Note: the PDK is modified. The flow below ran on IHP SG13G2 with a modified .lib file, in which the cells' delays, pin capacitances and power were randomly rescaled. The results are therefore not those of the original IHP SG13G2. The other PDK files (.lef, .gds, wire RC) are unchanged.

==> config.mk <==
export PLATFORM = ihp-sg13g2
export DESIGN_NAME = l1_mem_responder_flat
export DESIGN_NICKNAME = d
export VERILOG_FILES = /design/src/rtl/lc3b_types.sv /design/src/rtl/l1_mem_responder_if.sv /design/src/rtl/l1_mem_responder_line_store.sv /design/src/rtl/l1_mem_responder.sv /design/src/flat_wrapper.sv
export SDC_FILE = /design/constraint.sdc
export NUM_CORES = 2
export LEC_CHECK = 0
export BUFFER_PORTS_ARGS = -buffer_cell sg13g2_buf_2
export CAP_MARGIN = 30
export CORE_MARGIN = 22
export CORE_UTILIZATION = 23
export DETAILED_ROUTE_END_ITERATION = 10
export LIB_FILES = /design/modified/sg13g2_stdcell_typ_1p20V_25C.lib
export MAX_ROUTING_LAYER = Metal4
export REMOVE_ABC_BUFFERS = 1
export SETUP_SLACK_MARGIN = 0.1
export SYNTH_ARGS = -nofsm -noshare
export SYNTH_HDL_FRONTEND = slang
export SYNTH_HIERARCHICAL = 1
export SYNTH_SLANG_ARGS = --single-unit
==> constraint.sdc <==
create_clock -name clk -period 2.8 [get_ports clk]
set_input_delay 0.14 -clock clk [delete_from_list [all_inputs] [get_ports clk]]
set_output_delay 0.14 -clock clk [all_outputs]
set_load 0.01 [all_outputs]
==> src/rtl/lc3b_types.sv <==
// Shared LC-3b memory types: word/line widths and the responder state encoding.
package lc3b_types;

    typedef logic [15:0]  lc3b_word;
    typedef logic [127:0] lc3b_line;

    // A line is 16 bytes, so the line index starts just above the byte offset.
    localparam int LINE_OFFSET_BITS = 4;

    typedef enum logic [1:0] {
        RSP_IDLE    = 2'd0,
        RSP_BUSY    = 2'd1,
        RSP_RESP    = 2'd2,
        RSP_RECOVER = 2'd3
    } responder_state_e;

    // Value the latency counter is loaded with on acceptance.
    function automatic logic [3:0] latency_load(input int latency);
        return 4'(latency - 1);
    endfunction

endpackage

==> src/rtl/l1_mem_responder_if.sv <==
// Line-granular memory handshake between the arbitrated L1 side and the responder.
interface l1_mem_responder_if;
    import lc3b_types::*;

    logic     mem_read;
    logic     mem_write;
    lc3b_word mem_address;
    lc3b_line mem_wdata;
    lc3b_line mem_rdata;
    logic     mem_resp;

    // The L1 side issues requests and receives the completion pulse.
    modport master (
        output mem_read,
        output mem_write,
        output mem_address,
        output mem_wdata,
        input  mem_rdata,
        input  mem_resp
    );

    // The responder consumes requests and produces the completion pulse.
    modport slave (
        input  mem_read,
        input  mem_write,
        input  mem_address,
        input  mem_wdata,
        output mem_rdata,
        output mem_resp
    );

endinterface

==> src/rtl/l1_mem_responder_line_store.sv <==
// Line storage: LINES x 128 bits, combinational read, synchronous write.
// Contents are deliberately not reset; a line is undefined until written.
module line_store
    import lc3b_types::*;
#(
    parameter int LINES = 32
) (
    input  logic                     clk,
    input  logic                     we,
    input  logic [$clog2(LINES)-1:0] addr,
    input  lc3b_line                 wdata,
    output lc3b_line                 rdata
);

    lc3b_line lines_q [LINES];

    // Commit a line on the write-enable; no reset so storage survives reset.
    always_ff @(posedge clk) begin
        if (we) begin
            lines_q[addr] <= wdata;
        end
    end

    // Read is purely combinational from the addressed line.
    always_comb begin
        rdata = lines_q[addr];
    end

endmodule

==> src/rtl/l1_mem_responder.sv <==
// Single-outstanding line memory responder with a fixed, parameterised latency.
// Request is latched in IDLE, counted down in BUSY, completed with a one-cycle
// pulse in RESP, and followed by a dead RECOVER cycle so a held request cannot
// immediately retrigger.
module l1_mem_responder
    import lc3b_types::*;
#(
    parameter int LATENCY = 4,
    parameter int LINES   = 32
) (
    input  logic              clk,
    input  logic              reset_n,
    l1_mem_responder_if.slave mem
);

    localparam int IDX_W = $clog2(LINES);

    localparam logic [1:0] IDLE    = RSP_IDLE;
    localparam logic [1:0] BUSY    = RSP_BUSY;
    localparam logic [1:0] RESP    = RSP_RESP;
    localparam logic [1:0] RECOVER = RSP_RECOVER;

    localparam logic [3:0] CNT_LOAD = latency_load(LATENCY);

    logic [1:0]       state;
    logic [3:0]       count;
    logic             op_write;
    logic [IDX_W-1:0] line_idx_q;
    lc3b_line         wdata_q;

    logic             store_we;
    lc3b_line         store_rdata;

    // Only the line-index field of the address is ever used, so only it is
    // latched; offset bits and bits above the index alias by construction.

    // Request latch, latency counter and state sequencing.
    always_ff @(posedge clk) begin
        if (!reset_n) begin
            state      <= IDLE;
            count      <= 4'd0;
            op_write   <= 1'b0;
            line_idx_q <= '0;
            wdata_q    <= '0;
        end else begin
            case (state)
                IDLE: begin
                    if (mem.mem_read || mem.mem_write) begin
                        op_write   <= mem.mem_write;
                        line_idx_q <= mem.mem_address[LINE_OFFSET_BITS +: IDX_W];
                        wdata_q    <= mem.mem_wdata;
                        if (LATENCY == 1) begin
                            count <= 4'd0;
                            state <= RESP;
                        end else begin
                            count <= CNT_LOAD;
                            state <= BUSY;
                        end
                    end
                end
                BUSY: begin
                    count <= count - 4'd1;
                    if (count == 4'd1) begin
                        state <= RESP;
                    end
                end
                RESP: begin
                    state <= RECOVER;
                end
                RECOVER: begin
                    state <= IDLE;
                end
                default: begin
                    state <= IDLE;
                end
            endcase
        end
    end

    // A write commits on the edge that leaves RESP, unless reset aborts it.
    always_comb begin
        store_we = (state == RESP) && op_write && reset_n;
    end

    line_store #(
        .LINES (LINES)
    ) u_line_store (
        .clk   (clk),
        .we    (store_we),
        .addr  (line_idx_q),
        .wdata (wdata_q),
        .rdata (store_rdata)
    );

    // Response outputs are only live in RESP; writes echo the latched data.
    always_comb begin
        mem.mem_resp  = 1'b0;
        mem.mem_rdata = '0;
        if (state == RESP) begin
            mem.mem_resp  = 1'b1;
            mem.mem_rdata = op_write ? wdata_q : store_rdata;
        end
    end

endmodule
==> src/flat_wrapper.sv <==
// flat-port wrapper written by rule: the top's interface ports become plain ports
module l1_mem_responder_flat import lc3b_types::*;
#(
    parameter int LATENCY = 4,
    parameter int LINES   = 32
)
  (clk, reset_n, mem_mem_read, mem_mem_write, mem_mem_address, mem_mem_wdata, mem_mem_rdata, mem_mem_resp);
  l1_mem_responder_if mem_i ();
  input  logic clk;
  input  logic reset_n;
  input wire logic [$bits(mem_i.mem_read)-1:0] mem_mem_read;
  input wire logic [$bits(mem_i.mem_write)-1:0] mem_mem_write;
  input wire logic [$bits(mem_i.mem_address)-1:0] mem_mem_address;
  input wire logic [$bits(mem_i.mem_wdata)-1:0] mem_mem_wdata;
  output wire logic [$bits(mem_i.mem_rdata)-1:0] mem_mem_rdata;
  output wire logic [$bits(mem_i.mem_resp)-1:0] mem_mem_resp;
  assign mem_i.mem_read = mem_mem_read;
  assign mem_i.mem_write = mem_mem_write;
  assign mem_i.mem_address = mem_mem_address;
  assign mem_i.mem_wdata = mem_mem_wdata;
  assign mem_mem_rdata = mem_i.mem_rdata;
  assign mem_mem_resp = mem_i.mem_resp;
  l1_mem_responder #(.LATENCY(LATENCY), .LINES(LINES)) u_core (.clk(clk), .reset_n(reset_n), .mem(mem_i));
endmodule
==> ihp-sg13g2_excerpts/config.mk <==
# Excerpt of ihp-sg13g2/config.mk
# A value set with ?= is a default, which the design's own settings replace.
export DONT_USE_CELLS += \
sg13g2_lgcp_1 \
sg13g2_sighold \
sg13g2_slgcp_1 \
sg13g2_dfrbp_2
export CORE_MARGIN ?= 17.5
export PLACE_DENSITY ?= 0.65
export MIN_ROUTING_LAYER    ?= Metal2
export MAX_ROUTING_LAYER    ?= Metal5
==> ihp-sg13g2_excerpts/tech.lef <==
# Excerpt of ihp-sg13g2/lef/sg13g2_tech.lef
LAYER Metal2
  TYPE ROUTING ;
  DIRECTION VERTICAL ;
  PITCH 0.48 ;
  WIDTH 0.20 ;
END Metal2
LAYER Metal3
  TYPE ROUTING ;
  DIRECTION HORIZONTAL ;
  PITCH 0.42 ;
  WIDTH 0.20 ;
END Metal3
LAYER Metal4
  TYPE ROUTING ;
  DIRECTION VERTICAL ;
  PITCH 0.48 ;
  WIDTH 0.20 ;
END Metal4
LAYER Metal5
  TYPE ROUTING ;
  DIRECTION HORIZONTAL ;
  PITCH 0.42 ;
  WIDTH 0.20 ;
END Metal5
# Excerpt of ihp-sg13g2/lef/sg13g2_stdcell.lef
SITE CoreSite
  CLASS CORE ;
  SIZE 0.48 BY 3.78 ;
END CoreSite
==> ihp-sg13g2_excerpts/setRC.tcl <==
# Excerpt of ihp-sg13g2/setRC.tcl
# kohm/um and pF/um, for estimates until the routed wires are extracted.
set_layer_rc -layer Metal2 -resistance 2.53519E-03 -capacitance 1.69121E-04
set_layer_rc -layer Metal3 -resistance 1.54329E-03 -capacitance 1.82832E-04
set_layer_rc -layer Metal4 -resistance 6.31424E-04 -capacitance 1.66454E-04
set_layer_rc -layer Metal5 -resistance 6.84051E-04 -capacitance 8.57431E-05
set_wire_rc -signal -resistance 2.07259E-03 -capacitance 1.73072E-04
set_wire_rc -clock -resistance 2.48603E-03 -capacitance 1.44812E-04
==> ihp-sg13g2_excerpts/modified/cells.lib <==
/* modified .lib: these are not the original PDK's values */
/* Excerpt of the modified library that the flow read. Cells: for some kinds of gate, the type with
   the most instances after synthesis. It also covers part of the worst setup path after synthesis.
   Delay tables are given for some arcs of that path, cut to the rows and columns near its slews and
   loads. Where several tables fit an arc's edges, the slowest sets its delay; tables that set no
   delay on this path are left out. Further tables are examples, with their first few index points
   only. Other cells, attributes and tables are omitted. */
/* /design/modified/sg13g2_stdcell_typ_1p20V_25C.lib (modified) */
library (sg13g2_stdcell_typ_1p20V_25C) {
  delay_model : table_lookup;
  capacitive_load_unit (1,pf);
  leakage_power_unit : "1pW";
  time_unit : "1ns";
  voltage_unit : "1V";
  nom_voltage : 1.2;
  power_lut_template (POWER_7x7ds1) {
    variable_1 : input_transition_time;
    variable_2 : total_output_net_capacitance;
  }
  lu_table_template (TIMING_DELAY_7x7ds1) {
    variable_1 : input_net_transition;
    variable_2 : total_output_net_capacitance;
  }
  power_lut_template (passive_POWER_7x1ds1) {
    variable_1 : input_transition_time;
  }
  cell (sg13g2_a21oi_1) {
    area : 9.072;
    cell_leakage_power : 157.978;
    pin (Y) {
      direction : "output";
      function : "!((A1*A2)+B1)";
      max_capacitance : 0.3;
      timing () {
        related_pin : "A1";
        timing_sense : negative_unate;
        timing_type : combinational;
        cell_rise (TIMING_DELAY_7x7ds1) {
          index_1 ("0.0186, 0.0966, 0.174");
          index_2 ("0.001, 0.0234");
          values ( \
            "0.0938204, 0.357406", \
            "0.145296, 0.422324", \
            "0.173473, 0.476904" \
          );
        }
      }
    }
    pin (A1) {
      direction : "input";
      capacitance : 0.00277281;
    }
    pin (A2) {
      direction : "input";
      capacitance : 0.00280553;
    }
    pin (B1) {
      direction : "input";
      capacitance : 0.00264803;
    }
  }
  cell (sg13g2_and3_1) {
    area : 12.7008;
    cell_leakage_power : 145.195;
    pin (X) {
      direction : "output";
      function : "(A*B*C)";
      max_capacitance : 0.3;
      timing () {
        related_pin : "A";
        timing_sense : positive_unate;
        timing_type : combinational;
        cell_rise (TIMING_DELAY_7x7ds1) {
          index_1 ("0.0966, 0.174");
          index_2 ("0.001, 0.0234");
          values ( \
            "0.249485, 0.405527", \
            "0.29694, 0.456129" \
          );
        }
      }
    }
    pin (A) {
      direction : "input";
      capacitance : 0.00218072;
    }
    pin (B) {
      direction : "input";
      capacitance : 0.00216239;
    }
    pin (C) {
      direction : "input";
      capacitance : 0.00216933;
    }
  }
  cell (sg13g2_buf_1) {
    area : 7.2576;
    cell_leakage_power : 86.0473;
    pin (X) {
      direction : "output";
      function : "A";
      max_capacitance : 0.3;
    }
    pin (A) {
      direction : "input";
      capacitance : 0.00239919;
    }
  }
  cell (sg13g2_buf_16) {
    area : 45.36;
    pin (X) {
      direction : "output";
      function : "A";
      max_capacitance : 4.8;
      timing () {
        related_pin : "A";
        timing_sense : positive_unate;
        timing_type : combinational;
        cell_rise (TIMING_DELAY_7x7ds1) {
          index_1 ("0.0186, 0.0966, 0.174");
          index_2 ("0.001, 0.3744");
          values ( \
            "0.064365, 0.149433", \
            "0.107651, 0.194092", \
            "0.13573, 0.224489" \
          );
        }
      }
    }
    pin (A) {
      direction : "input";
      capacitance : 0.0180729;
    }
  }
  cell (sg13g2_dfrbpq_1) {
    area : 48.9888;
    cell_leakage_power : 367.572;
    pin (Q) {
      direction : "output";
      function : "IQ";
      max_capacitance : 0.3;
      timing () {
        related_pin : "CLK";
        timing_sense : non_unate;
        timing_type : rising_edge;
        cell_rise (TIMING_DELAY_7x7ds1) {
          index_1 ("0.0186, 0.0966, 0.174");
          index_2 ("0.001, 0.0234");
          values ( \
            "0.171943, 0.243712", \
            "0.213271, 0.285672", \
            "0.241507, 0.313775" \
          );
        }
      }
    }
    pin (CLK) {
      direction : "input";
      capacitance : 0.00299125;
      internal_power () {
        rise_power (passive_POWER_7x1ds1) {
          index_1 ("0.0186, 0.0966");
          values ( \
            "0.0110468, 0.0106605" \
          );
        }
      }
    }
    pin (D) {
      direction : "input";
      capacitance : 0.00153319;
    }
    pin (RESET_B) {
      direction : "input";
      capacitance : 0.00549359;
    }
    ff (IQ,IQN) {
      clear : "RESET_B'";
      clocked_on : "CLK";
      next_state : "D";
    }
  }
  cell (sg13g2_inv_1) {
    area : 5.4432;
    cell_leakage_power : 54.8128;
    pin (Y) {
      direction : "output";
      function : "!(A)";
      max_capacitance : 0.3;
      timing () {
        related_pin : "A";
        timing_sense : negative_unate;
        timing_type : combinational;
        cell_rise (TIMING_DELAY_7x7ds1) {
          index_1 ("0.0186, 0.0966, 0.174");
          index_2 ("0.001, 0.0234, 0.039");
          values ( \
            "0.0252946, 0.104423, 0.157609", \
            "0.0489951, 0.156676, 0.211981", \
            "0.0608349, 0.198067, 0.259822" \
          );
        }
      }
    }
    pin (A) {
      direction : "input";
      capacitance : 0.0026954;
    }
  }
  cell (sg13g2_mux2_1) {
    area : 18.144;
    cell_leakage_power : 278.363;
    pin (X) {
      direction : "output";
      function : "(!S*A0)+(S*A1)";
      max_capacitance : 0.3;
      timing () {
        related_pin : "S";
        timing_sense : negative_unate;
        timing_type : combinational;
        when : "(A0 * !A1)";
        cell_fall (TIMING_DELAY_7x7ds1) {
          index_1 ("0.0186, 0.0966");
          index_2 ("0.001, 0.0234");
          values ( \
            "0.19405, 0.286558", \
            "0.240789, 0.333196" \
          );
        }
      }
      internal_power () {
        related_pin : "S";
        rise_power (POWER_7x7ds1) {
          index_1 ("0.0186, 0.0966, 0.174");
          index_2 ("0.001, 0.0234");
          values ( \
            "0.00925831, 0.00964652", \
            "0.00916514, 0.00953366", \
            "0.00913331, 0.00942962" \
          );
        }
      }
    }
    pin (A0) {
      direction : "input";
      capacitance : 0.0030308;
    }
    pin (A1) {
      direction : "input";
      capacitance : 0.00314422;
    }
    pin (S) {
      direction : "input";
      capacitance : 0.00550484;
    }
  }
  cell (sg13g2_nand2_1) {
    area : 7.2576;
    pin (Y) {
      direction : "output";
      function : "!(A*B)";
      max_capacitance : 0.3;
      timing () {
        related_pin : "B";
        timing_sense : negative_unate;
        timing_type : combinational;
        cell_fall (TIMING_DELAY_7x7ds1) {
          index_1 ("0.0186, 0.0966");
          index_2 ("0.001, 0.0234");
          values ( \
            "0.0560974, 0.20508", \
            "0.095511, 0.264096" \
          );
        }
      }
    }
    pin (A) {
      direction : "input";
      capacitance : 0.00265506;
    }
    pin (B) {
      direction : "input";
      capacitance : 0.00273987;
    }
  }
  cell (sg13g2_nand3_1) {
    area : 9.072;
    cell_leakage_power : 60.1575;
    pin (Y) {
      direction : "output";
      function : "!(A*B*C)";
      max_capacitance : 0.3;
      internal_power () {
        related_pin : "C";
        rise_power (POWER_7x7ds1) {
          index_1 ("0.0186, 0.0966, 0.174");
          index_2 ("0.001, 0.0234, 0.039");
          values ( \
            "0.00316658, 0.00318263, 0.00312929", \
            "0.00288072, 0.00303897, 0.00303117", \
            "0.00296136, 0.00296303, 0.00300583" \
          );
        }
      }
    }
    pin (A) {
      direction : "input";
      capacitance : 0.00264939;
    }
    pin (B) {
      direction : "input";
      capacitance : 0.00276873;
    }
    pin (C) {
      direction : "input";
      capacitance : 0.00274084;
    }
  }
  cell (sg13g2_nor2_1) {
    area : 7.2576;
    pin (Y) {
      direction : "output";
      function : "!(A+B)";
      max_capacitance : 0.3;
      timing () {
        related_pin : "A";
        timing_sense : negative_unate;
        timing_type : combinational;
        cell_rise (TIMING_DELAY_7x7ds1) {
          index_1 ("0.0186, 0.0966");
          index_2 ("0.001, 0.0234, 0.039");
          values ( \
            "0.0675361, 0.278396, 0.422941", \
            "0.105633, 0.328504, 0.473535" \
          );
        }
      }
    }
    pin (A) {
      direction : "input";
      capacitance : 0.00343597;
    }
    pin (B) {
      direction : "input";
      capacitance : 0.00329854;
    }
  }
  cell (sg13g2_nor2_2) {
    area : 10.8864;
    cell_leakage_power : 237.181;
    pin (Y) {
      direction : "output";
      function : "!(A+B)";
      max_capacitance : 0.3;
    }
    pin (A) {
      direction : "input";
      capacitance : 0.00655775;
    }
    pin (B) {
      direction : "input";
      capacitance : 0.00633288;
    }
  }
  cell (sg13g2_nor2b_2) {
    area : 12.7008;
    pin (Y) {
      direction : "output";
      function : "!(A+!B_N)";
      max_capacitance : 0.6;
      timing () {
        related_pin : "B_N";
        timing_sense : positive_unate;
        timing_type : combinational;
        cell_rise (TIMING_DELAY_7x7ds1) {
          index_1 ("0.0966, 0.174");
          index_2 ("0.001, 0.0468");
          values ( \
            "0.1877, 0.405924", \
            "0.228346, 0.447847" \
          );
        }
      }
    }
    pin (A) {
      direction : "input";
      capacitance : 0.00640896;
    }
    pin (B_N) {
      direction : "input";
      capacitance : 0.00302893;
    }
  }
  cell (sg13g2_o21ai_1) {
    area : 9.072;
    cell_leakage_power : 88.648;
    pin (Y) {
      direction : "output";
      function : "!((A1+A2)*B1)";
      max_capacitance : 0.3;
      timing () {
        related_pin : "A1";
        timing_sense : negative_unate;
        timing_type : combinational;
        cell_rise (TIMING_DELAY_7x7ds1) {
          index_1 ("0.0186, 0.0966");
          index_2 ("0.001, 0.0234, 0.039");
          values ( \
            "0.0862255, 0.288479, 0.426969", \
            "0.122999, 0.330281, 0.469137" \
          );
        }
      }
    }
    pin (A1) {
      direction : "input";
      capacitance : 0.00269724;
    }
    pin (A2) {
      direction : "input";
      capacitance : 0.00267248;
    }
    pin (B1) {
      direction : "input";
      capacitance : 0.0025677;
    }
  }
  cell (sg13g2_or4_1) {
    area : 14.5152;
    cell_leakage_power : 84.3941;
    pin (X) {
      direction : "output";
      function : "(A+B+C+D)";
      max_capacitance : 0.3;
      timing () {
        related_pin : "A";
        timing_sense : positive_unate;
        timing_type : combinational;
        cell_rise (TIMING_DELAY_7x7ds1) {
          index_1 ("0.0186, 0.0966, 0.174");
          index_2 ("0.001, 0.0234");
          values ( \
            "0.114835, 0.233225", \
            "0.188071, 0.306201", \
            "0.238678, 0.358907" \
          );
        }
      }
    }
    pin (A) {
      direction : "input";
      capacitance : 0.00256197;
    }
    pin (B) {
      direction : "input";
      capacitance : 0.00247218;
    }
    pin (C) {
      direction : "input";
      capacitance : 0.00243975;
    }
    pin (D) {
      direction : "input";
      capacitance : 0.00235847;
    }
  }
  cell (sg13g2_tiehi) {
    area : 7.2576;
    cell_leakage_power : 59.8081;
    pin (L_HI) {
      direction : "output";
      function : "1";
    }
  }
}
(results with the modified .lib)
# Yosys cells after proc, flatten, opt, wreduce, memory -nomap -nowiden
# Memory sizes are Yosys's and may differ from the RTL's. A register that Yosys moved wholly into a read port is not among the register bits.
# Index checks and enable logic that the tools add are counted.
[op_classes]
n_eq_ne = 6
n_addsub = 1
mux = 12
reduce_logical = 8
[ops]
columns = ["operator", "n"]
rows = [
  ["128-bit two-way mux", 2],
  ["5-bit two-way mux", 2],
  ["2-bit one-hot mux with 4 select lines", 1],
  ["4-bit one-hot mux with 2 select lines", 1],
  ["2-bit AND reduction", 3],
  ["2-bit equality test, second input constant", 2],
  ["4-bit by 1-bit equality test with 1-bit output, second input constant", 1],
  ["2-bit two-way mux", 2],
  ["4-bit two-way mux", 1],
  ["2-bit by 1-bit inequality test with 1-bit output, second input constant", 2],
  ["4-bit by 1-bit subtractor with 4-bit output, second input constant", 1],
  ["1-bit two-way mux", 3],
  ["2-bit by 1-bit equality test with 1-bit output, second input constant", 1],
  ["1-bit logical AND", 2],
  ["2-bit zero test", 1],
  ["2-bit nonzero test", 1],
  ["1-bit logical OR", 1],
]
[totals]
mem_count = 1
inputBits = 148
ramBits = 4096
regBits = 140
out_inout_bits = 129
[memory_table]
columns = ["memory", "words", "width", "read_ports", "rd_clocked_by_memory_dff", "wr", "line_no", "rtl"]
rows = [
  ["u_core.u_line_store.lines_q", 32, 128, 1, 1, 1, "l1_mem_responder_line_store.sv:15", "lc3b_line lines_q [LINES];"],
]

# Logic depth before layout (Yosys ltp)
[logic_depth]
depth_word = 5
mapped_depth = 13

# Cells and area by module
# The synthesis kept the hierarchy.
[by_module_without_submodules]
columns = ["mod", "area_each_um2", "n_inst", "cells_per_inst"]
rows = [
  ["line_store", 367044.0, 1, 14678],
  ["l1_mem_responder", 15502.2, 1, 1087],
]

# Worst setup path after synthesis
# Ideal clock, no wire load.
[synth_path]
path_type = "register to register"
start = "register u_core.op_write"
end = "memory u_core/u_line_store/lines_q[6][100] (netlist name)"
synth_period_minus_slack_ns = 2.217
t_arrival_ns = 2.076
path_stages_with_launch = 13
setup_slack_ns = 0.583
cell_sequence = "dfrbpq_1 buf_2 buf_2 buf_1 and3_1 nor2b_2 nand2_1 buf_4 nor2_1 buf_4 buf_16 buf_16 mux2_1"
[synth_between]
elab_chain_len = 4
[synth_lines]
columns = ["element", "line_no", "rtl"]
rows = [
  ["start: declaration", "l1_mem_responder.sv:27", "logic op_write;"],
  ["start signal: assignment", "l1_mem_responder.sv:49", "op_write <= mem.mem_write;"],
  ["1-bit logical AND (2 in a row)", "l1_mem_responder.sv:82", "store_we = (state == RESP) && op_write && reset_n;"],
  ["named net u_core.store_we", "l1_mem_responder.sv:31", "logic store_we;"],
  ["1-bit two-way mux", "l1_mem_responder_line_store.sv:19", "if (we) begin"],
  ["1-bit two-way mux (implied by the code)", "l1_mem_responder_line_store.sv:20", "lines_q[addr] <= wdata;"],
  ["end: declaration", "l1_mem_responder_line_store.sv:15", ""],
]
# The timed path passes the listed nets, and every way through them passes these cells.

# Cells and area after synthesis, for the excerpt's cell types
[synth_cells_by_type]
columns = ["cell_type", "n", "area_um2"]
rows = [
  ["mux2_1", 6145, 111494.9],
  ["dfrbpq_1", 4236, 207516.6],
  ["nand3_1", 1926, 17472.7],
  ["buf_1", 560, 4064.3],
  ["nand2_1", 389, 2823.2],
  ["a21oi_1", 267, 2422.2],
  ["buf_16", 142, 6441.1],
  ["o21ai_1", 137, 1242.9],
  ["or4_1", 128, 1857.9],
  ["nor2_2", 16, 174.2],
  ["nor2_1", 6, 43.5],
  ["inv_1", 6, 32.7],
  ["nor2b_2", 4, 50.8],
  ["and3_1", 2, 25.4],
  ["tiehi", 2, 14.5],
  ["types not in the excerpt (18)", 1799, 26869.4],
  ["all cells", 15765, 382546.3],
]

# Worst setup path after synthesis, arc by arc
# Ideal clock, no wire load.
[synth_launch]
path_type = "register to register"
launch_clk_at_ns = 0.0000
[synth_arcs]
columns = ["cell_type", "pins", "edges", "input_slew_ns", "load_cap_pF", "cell_delay_ns"]
rows = [
  ["dfrbpq_1", "CLK -> Q", "rise -> rise", 0.0000, 0.0028, 0.1679],
  ["buf_2", "A -> X", "rise -> rise", 0.0266, 0.0158, 0.0949],
  ["buf_2", "A -> X", "rise -> rise", 0.0505, 0.0216, 0.1186],
  ["buf_1", "A -> X", "rise -> rise", 0.0643, 0.0264, 0.1650],
  ["and3_1", "A -> X", "rise -> rise", 0.1332, 0.0088, 0.3265],
  ["nor2b_2", "B_N -> Y", "rise -> rise", 0.1154, 0.0057, 0.2202],
  ["nand2_1", "B -> Y", "rise -> fall", 0.0712, 0.0038, 0.1026],
  ["buf_4", "A -> X", "fall -> fall", 0.0630, 0.0478, 0.1339],
  ["nor2_1", "A -> Y", "fall -> rise", 0.0591, 0.0041, 0.1173],
  ["buf_4", "A -> X", "rise -> rise", 0.1007, 0.0644, 0.1919],
  ["buf_16", "A -> X", "rise -> rise", 0.0930, 0.1286, 0.1352],
  ["buf_16", "A -> X", "rise -> rise", 0.0553, 0.0556, 0.0973],
  ["mux2_1", "S -> X", "rise -> fall", 0.0337, 0.0015, 0.2053],
]
[synth_capture]
t_arrival_ns = 2.0765
required_time_ns = 2.6596
setup_slack_ns = 0.5831

(results with the modified .lib)
==> flow_summary.ini <==
[finish]
stdcell_area_um2 = 489000
synthToLayoutAreaGrowth_pct = 27.9
nets = 23300
layout-drive-gt1-share = 0.149
register_area_um2 = 208000
fillers = 106000
mostFrequentLayoutCell = mux2_1
most-common-layout-cells = mux2_1 (6145), tiehi (4236), dfrbpq_1 (4230), nand3_1 (1926), buf_1 (1476)
multi_input_area_um2 = 146000

[grt]
grt_start_max_net_pins = 17
grt_pass1_vias = 152000
antenna_found_initial = 32
grt_pass1_wl_um = 1350000
grt.total_usage = 0.0924
grt-ovfl-total = 0

[yosys]
synth_top_area_frac = 0.542
ys_warn_count = 5
synth_top_cell_by_area = dfrbpq_1
synth_cells = 15800
avgSynthCellArea_um2 = 24.3
yosysUniqueCellTypes = 33
netlist_top_cells_area = dfrbpq_1 (54%), mux2_1 (29%), nand3_1 (4.6%)
ys_seq_area_frac = 0.542
ys_ff_latch = 4236
syn_area_um2 = 383000

[timing]
max_slew_margin = 0.583
period_needed_ns = 3.62
rsz0062_at_grt = yes
hold_violations = 0
min_period_over_period = 1.29
setup_violations = 128
drv_fanout = 5
slew_violations = 0
setup_ws_ns = -0.816
clock_skew_ns = 0.0490
fmax_ghz = 0.277
worstMarginPinSlew_ns = 1.05

[status]
status = finished with violations
failed_checks = fanout limit, setup timing

[power]
ir_worst_vdd_mv = 17.9
finalPower_w = 0.150
leakagePower_nw = 78500
pwr_density_cell_nw_per_um2 = 307

[critical_path]
endpoint_kind = primary output
cp_slowest_cell = or4_1
rr_startpoint = u_core/line_idx_q[2]
worstPathMaxFanout = 8
r2r_cells = 8
crit_chain = buf_8 > buf_16 > buf_16 > buf_1 > buf_8 > buf_8 > buf_4 > mux2_1 > nand3_1 > nand4_1 > or4_1 > nand2b_1 > a21oi_2 > buf_8 > buf_2
r2r_end = u_core/u_line_store/lines_q[13][104]
path_buf_inv = 9
cp_common_cell = buf_8
crit_family = simple AND/OR/NAND/NOR gates
rrSetupSlack_ns = 0.09
slowest_delay_ns = 0.55
criticalPathCategory = register to primary output
startpoint_type = register
arrival_ns = 3.48
cp_data_required_time_ns = 2.66

[clocking]
cts.sinks = 4236
htree_num_levels = 7
numCtsBuffers = 727
cts.clk_slew.worst_paths_ns = 0.03
cts_tree = built
cts_buffer_depth = 5
clk_latency_ns = 0.73
cts_root_buffer = buf_16

[routing]
dr_wl_metal3_um = 455000
routedWlPerCell_um = 41.5
drtPass1Iterations = 5
drc_errors = 0
vias_per_cell = 5.99
ant_nets = 0
drt_iter0_markers = 5960
wl_metal4_um = 14700
dr.max_layer_used = Metal4
wirelength_um = 961000
metal2_length_um = 491000
dr_total_vias = 139000

[hold_path]
min_to = u_core/wdata_q[77]
hold_depth = 4
min_from = mem_mem_wdata[77]
hold_class = input port to register

[floorplan]
ioPinCount = 277
die_w_um = 1330
dieArea_um2 = 1780000
coreArea_um2 = 1660000
die_y_um = 1330
row_count = 341
tap_cells = 0
start_util = 0.230

[place]
dpl_cell_area_um2 = 434000
io_buffers = 265
dp_hpwl_um = 729000
place.gp.congestion = 0.574
place_ws_ns = -0.943

[job]
maxCapViolations = 0
==> per-layer routing <==
layer	up-vias	GRT usage
Metal2	66000	0.153
Metal5	-	-
Metal4	0	0.00109
Metal3	1864	0.118
Metal1	70900	-
==> how the worst max path moves through the flow <==
stage / start / end / slack, ns / cells after the start
6_report: u_core/line_idx_q[1] / mem_mem_rdata[98] / -0.82 / 15
4_1_cts: u_core/line_idx_q[1] / mem_mem_rdata[118] / -1.22 / 14
3_3_place_gp: u_core/state[0] / mem_mem_rdata[121] / -0.90 / 9
5_1_grt: u_core/line_idx_q[3] / mem_mem_rdata[121] / -1.38 / 16
2_1_floorplan: u_core/line_idx_q[1] / u_core/u_line_store/lines_q[6][0] / -67.22 / 3
3_5_place_dp: u_core/line_idx_q[1] / mem_mem_rdata[100] / -0.94 / 13
==> sequential cells by signal, summed over array words and instances (netlist names) <==
| name | count |
|---|---|
| u_core/line_idx_q | 5 |
| u_core/count | 4 |
| u_core/op_write | 1 |
| u_core/wdata_q | 128 |
| u_core/u_line_store/lines_q | 4096 |
| u_core/state | 2 |
==> power breakdown <==
group | switching (W) | internal, W | total, W
Combinational | 0.00528 | 0.00461 | 0.00989
Clock | 0.0206 | 0.0372 | 0.0578
Sequential | 0.000316 | 0.0823 | 0.0826
Total | 0.0262 | 0.124 | 0.150
==> area by class of cell <==
cell class                      instances  share of cell area
Timing Repair Buffer                 4198               0.146
Sequential cell                      4236               0.424
Clock buffer                          745              0.0691
Multi-Input combinational cell       9705               0.298
Inverter                                6           0.0000816
Antenna cell                           16            0.000178
Clock inverter                          2           0.0000297
Tie cell                             4236              0.0628
==> repair_timing <==
item                       in CTS  in global routing
setup buffers                 169                193
hold endpoints to repair      135                  6
pin swaps                     451                424
gates resized for setup       894                472
setup endpoints to repair     870               3867
hold buffers                  238                  6
==> tightest hold or removal path: stages <==
cell     delay (ns)
buf_2          0.07
nand3_1        0.30
a21oi_1        0.29
buf_4          0.11
==> through the flow <==
stage / setup TNS (ns) / hold WS (ns) / util / cells
floorplan: - / 0.270 / - / 18200
global placement: -23.10 / 0.378 / 0.261 / 21800
detailed placement: -25.34 / 0.380 / 0.261 / 21800
CTS: -134.13 / 0.00191 / 0.290 / 22900
global route: -178.77 / 0.00469 / 0.294 / 23100
finish: -84.56 / 0.257 / 0.294 / 23100
==> Yosys cell counts, drive strengths merged <==
cell type,count
o21ai,137
tiehi,2
nor2b,6
or2,6
and3,2
nand2b,136
nor2,22
nand4,513
nand3b,1
and4,1
a221oi,2
buf,1816
nor4,1
a21oi,267
mux2,6145
or3,1
a21o,1
and2,2
dfrbpq,4236
nand2,394
nand3,1926
nor3,14
inv,6
or4,128
==> kinds of logic (layout without fill, tap and decap cells) <==
family | after synthesis | in the layout | synth area share
other | 2 | 4252 | 0.0000379
buffers and inverters | 1822 | 4951 | 0.0788
muxes | 6145 | 6145 | 0.291
DFF | 4236 | 4236 | 0.542
AOI/OAI and AO/OA | 407 | 407 | 0.00969
and+or+nand+nor | 3153 | 3153 | 0.0776
No activity file was read; power rests on OpenSTA's default activity.
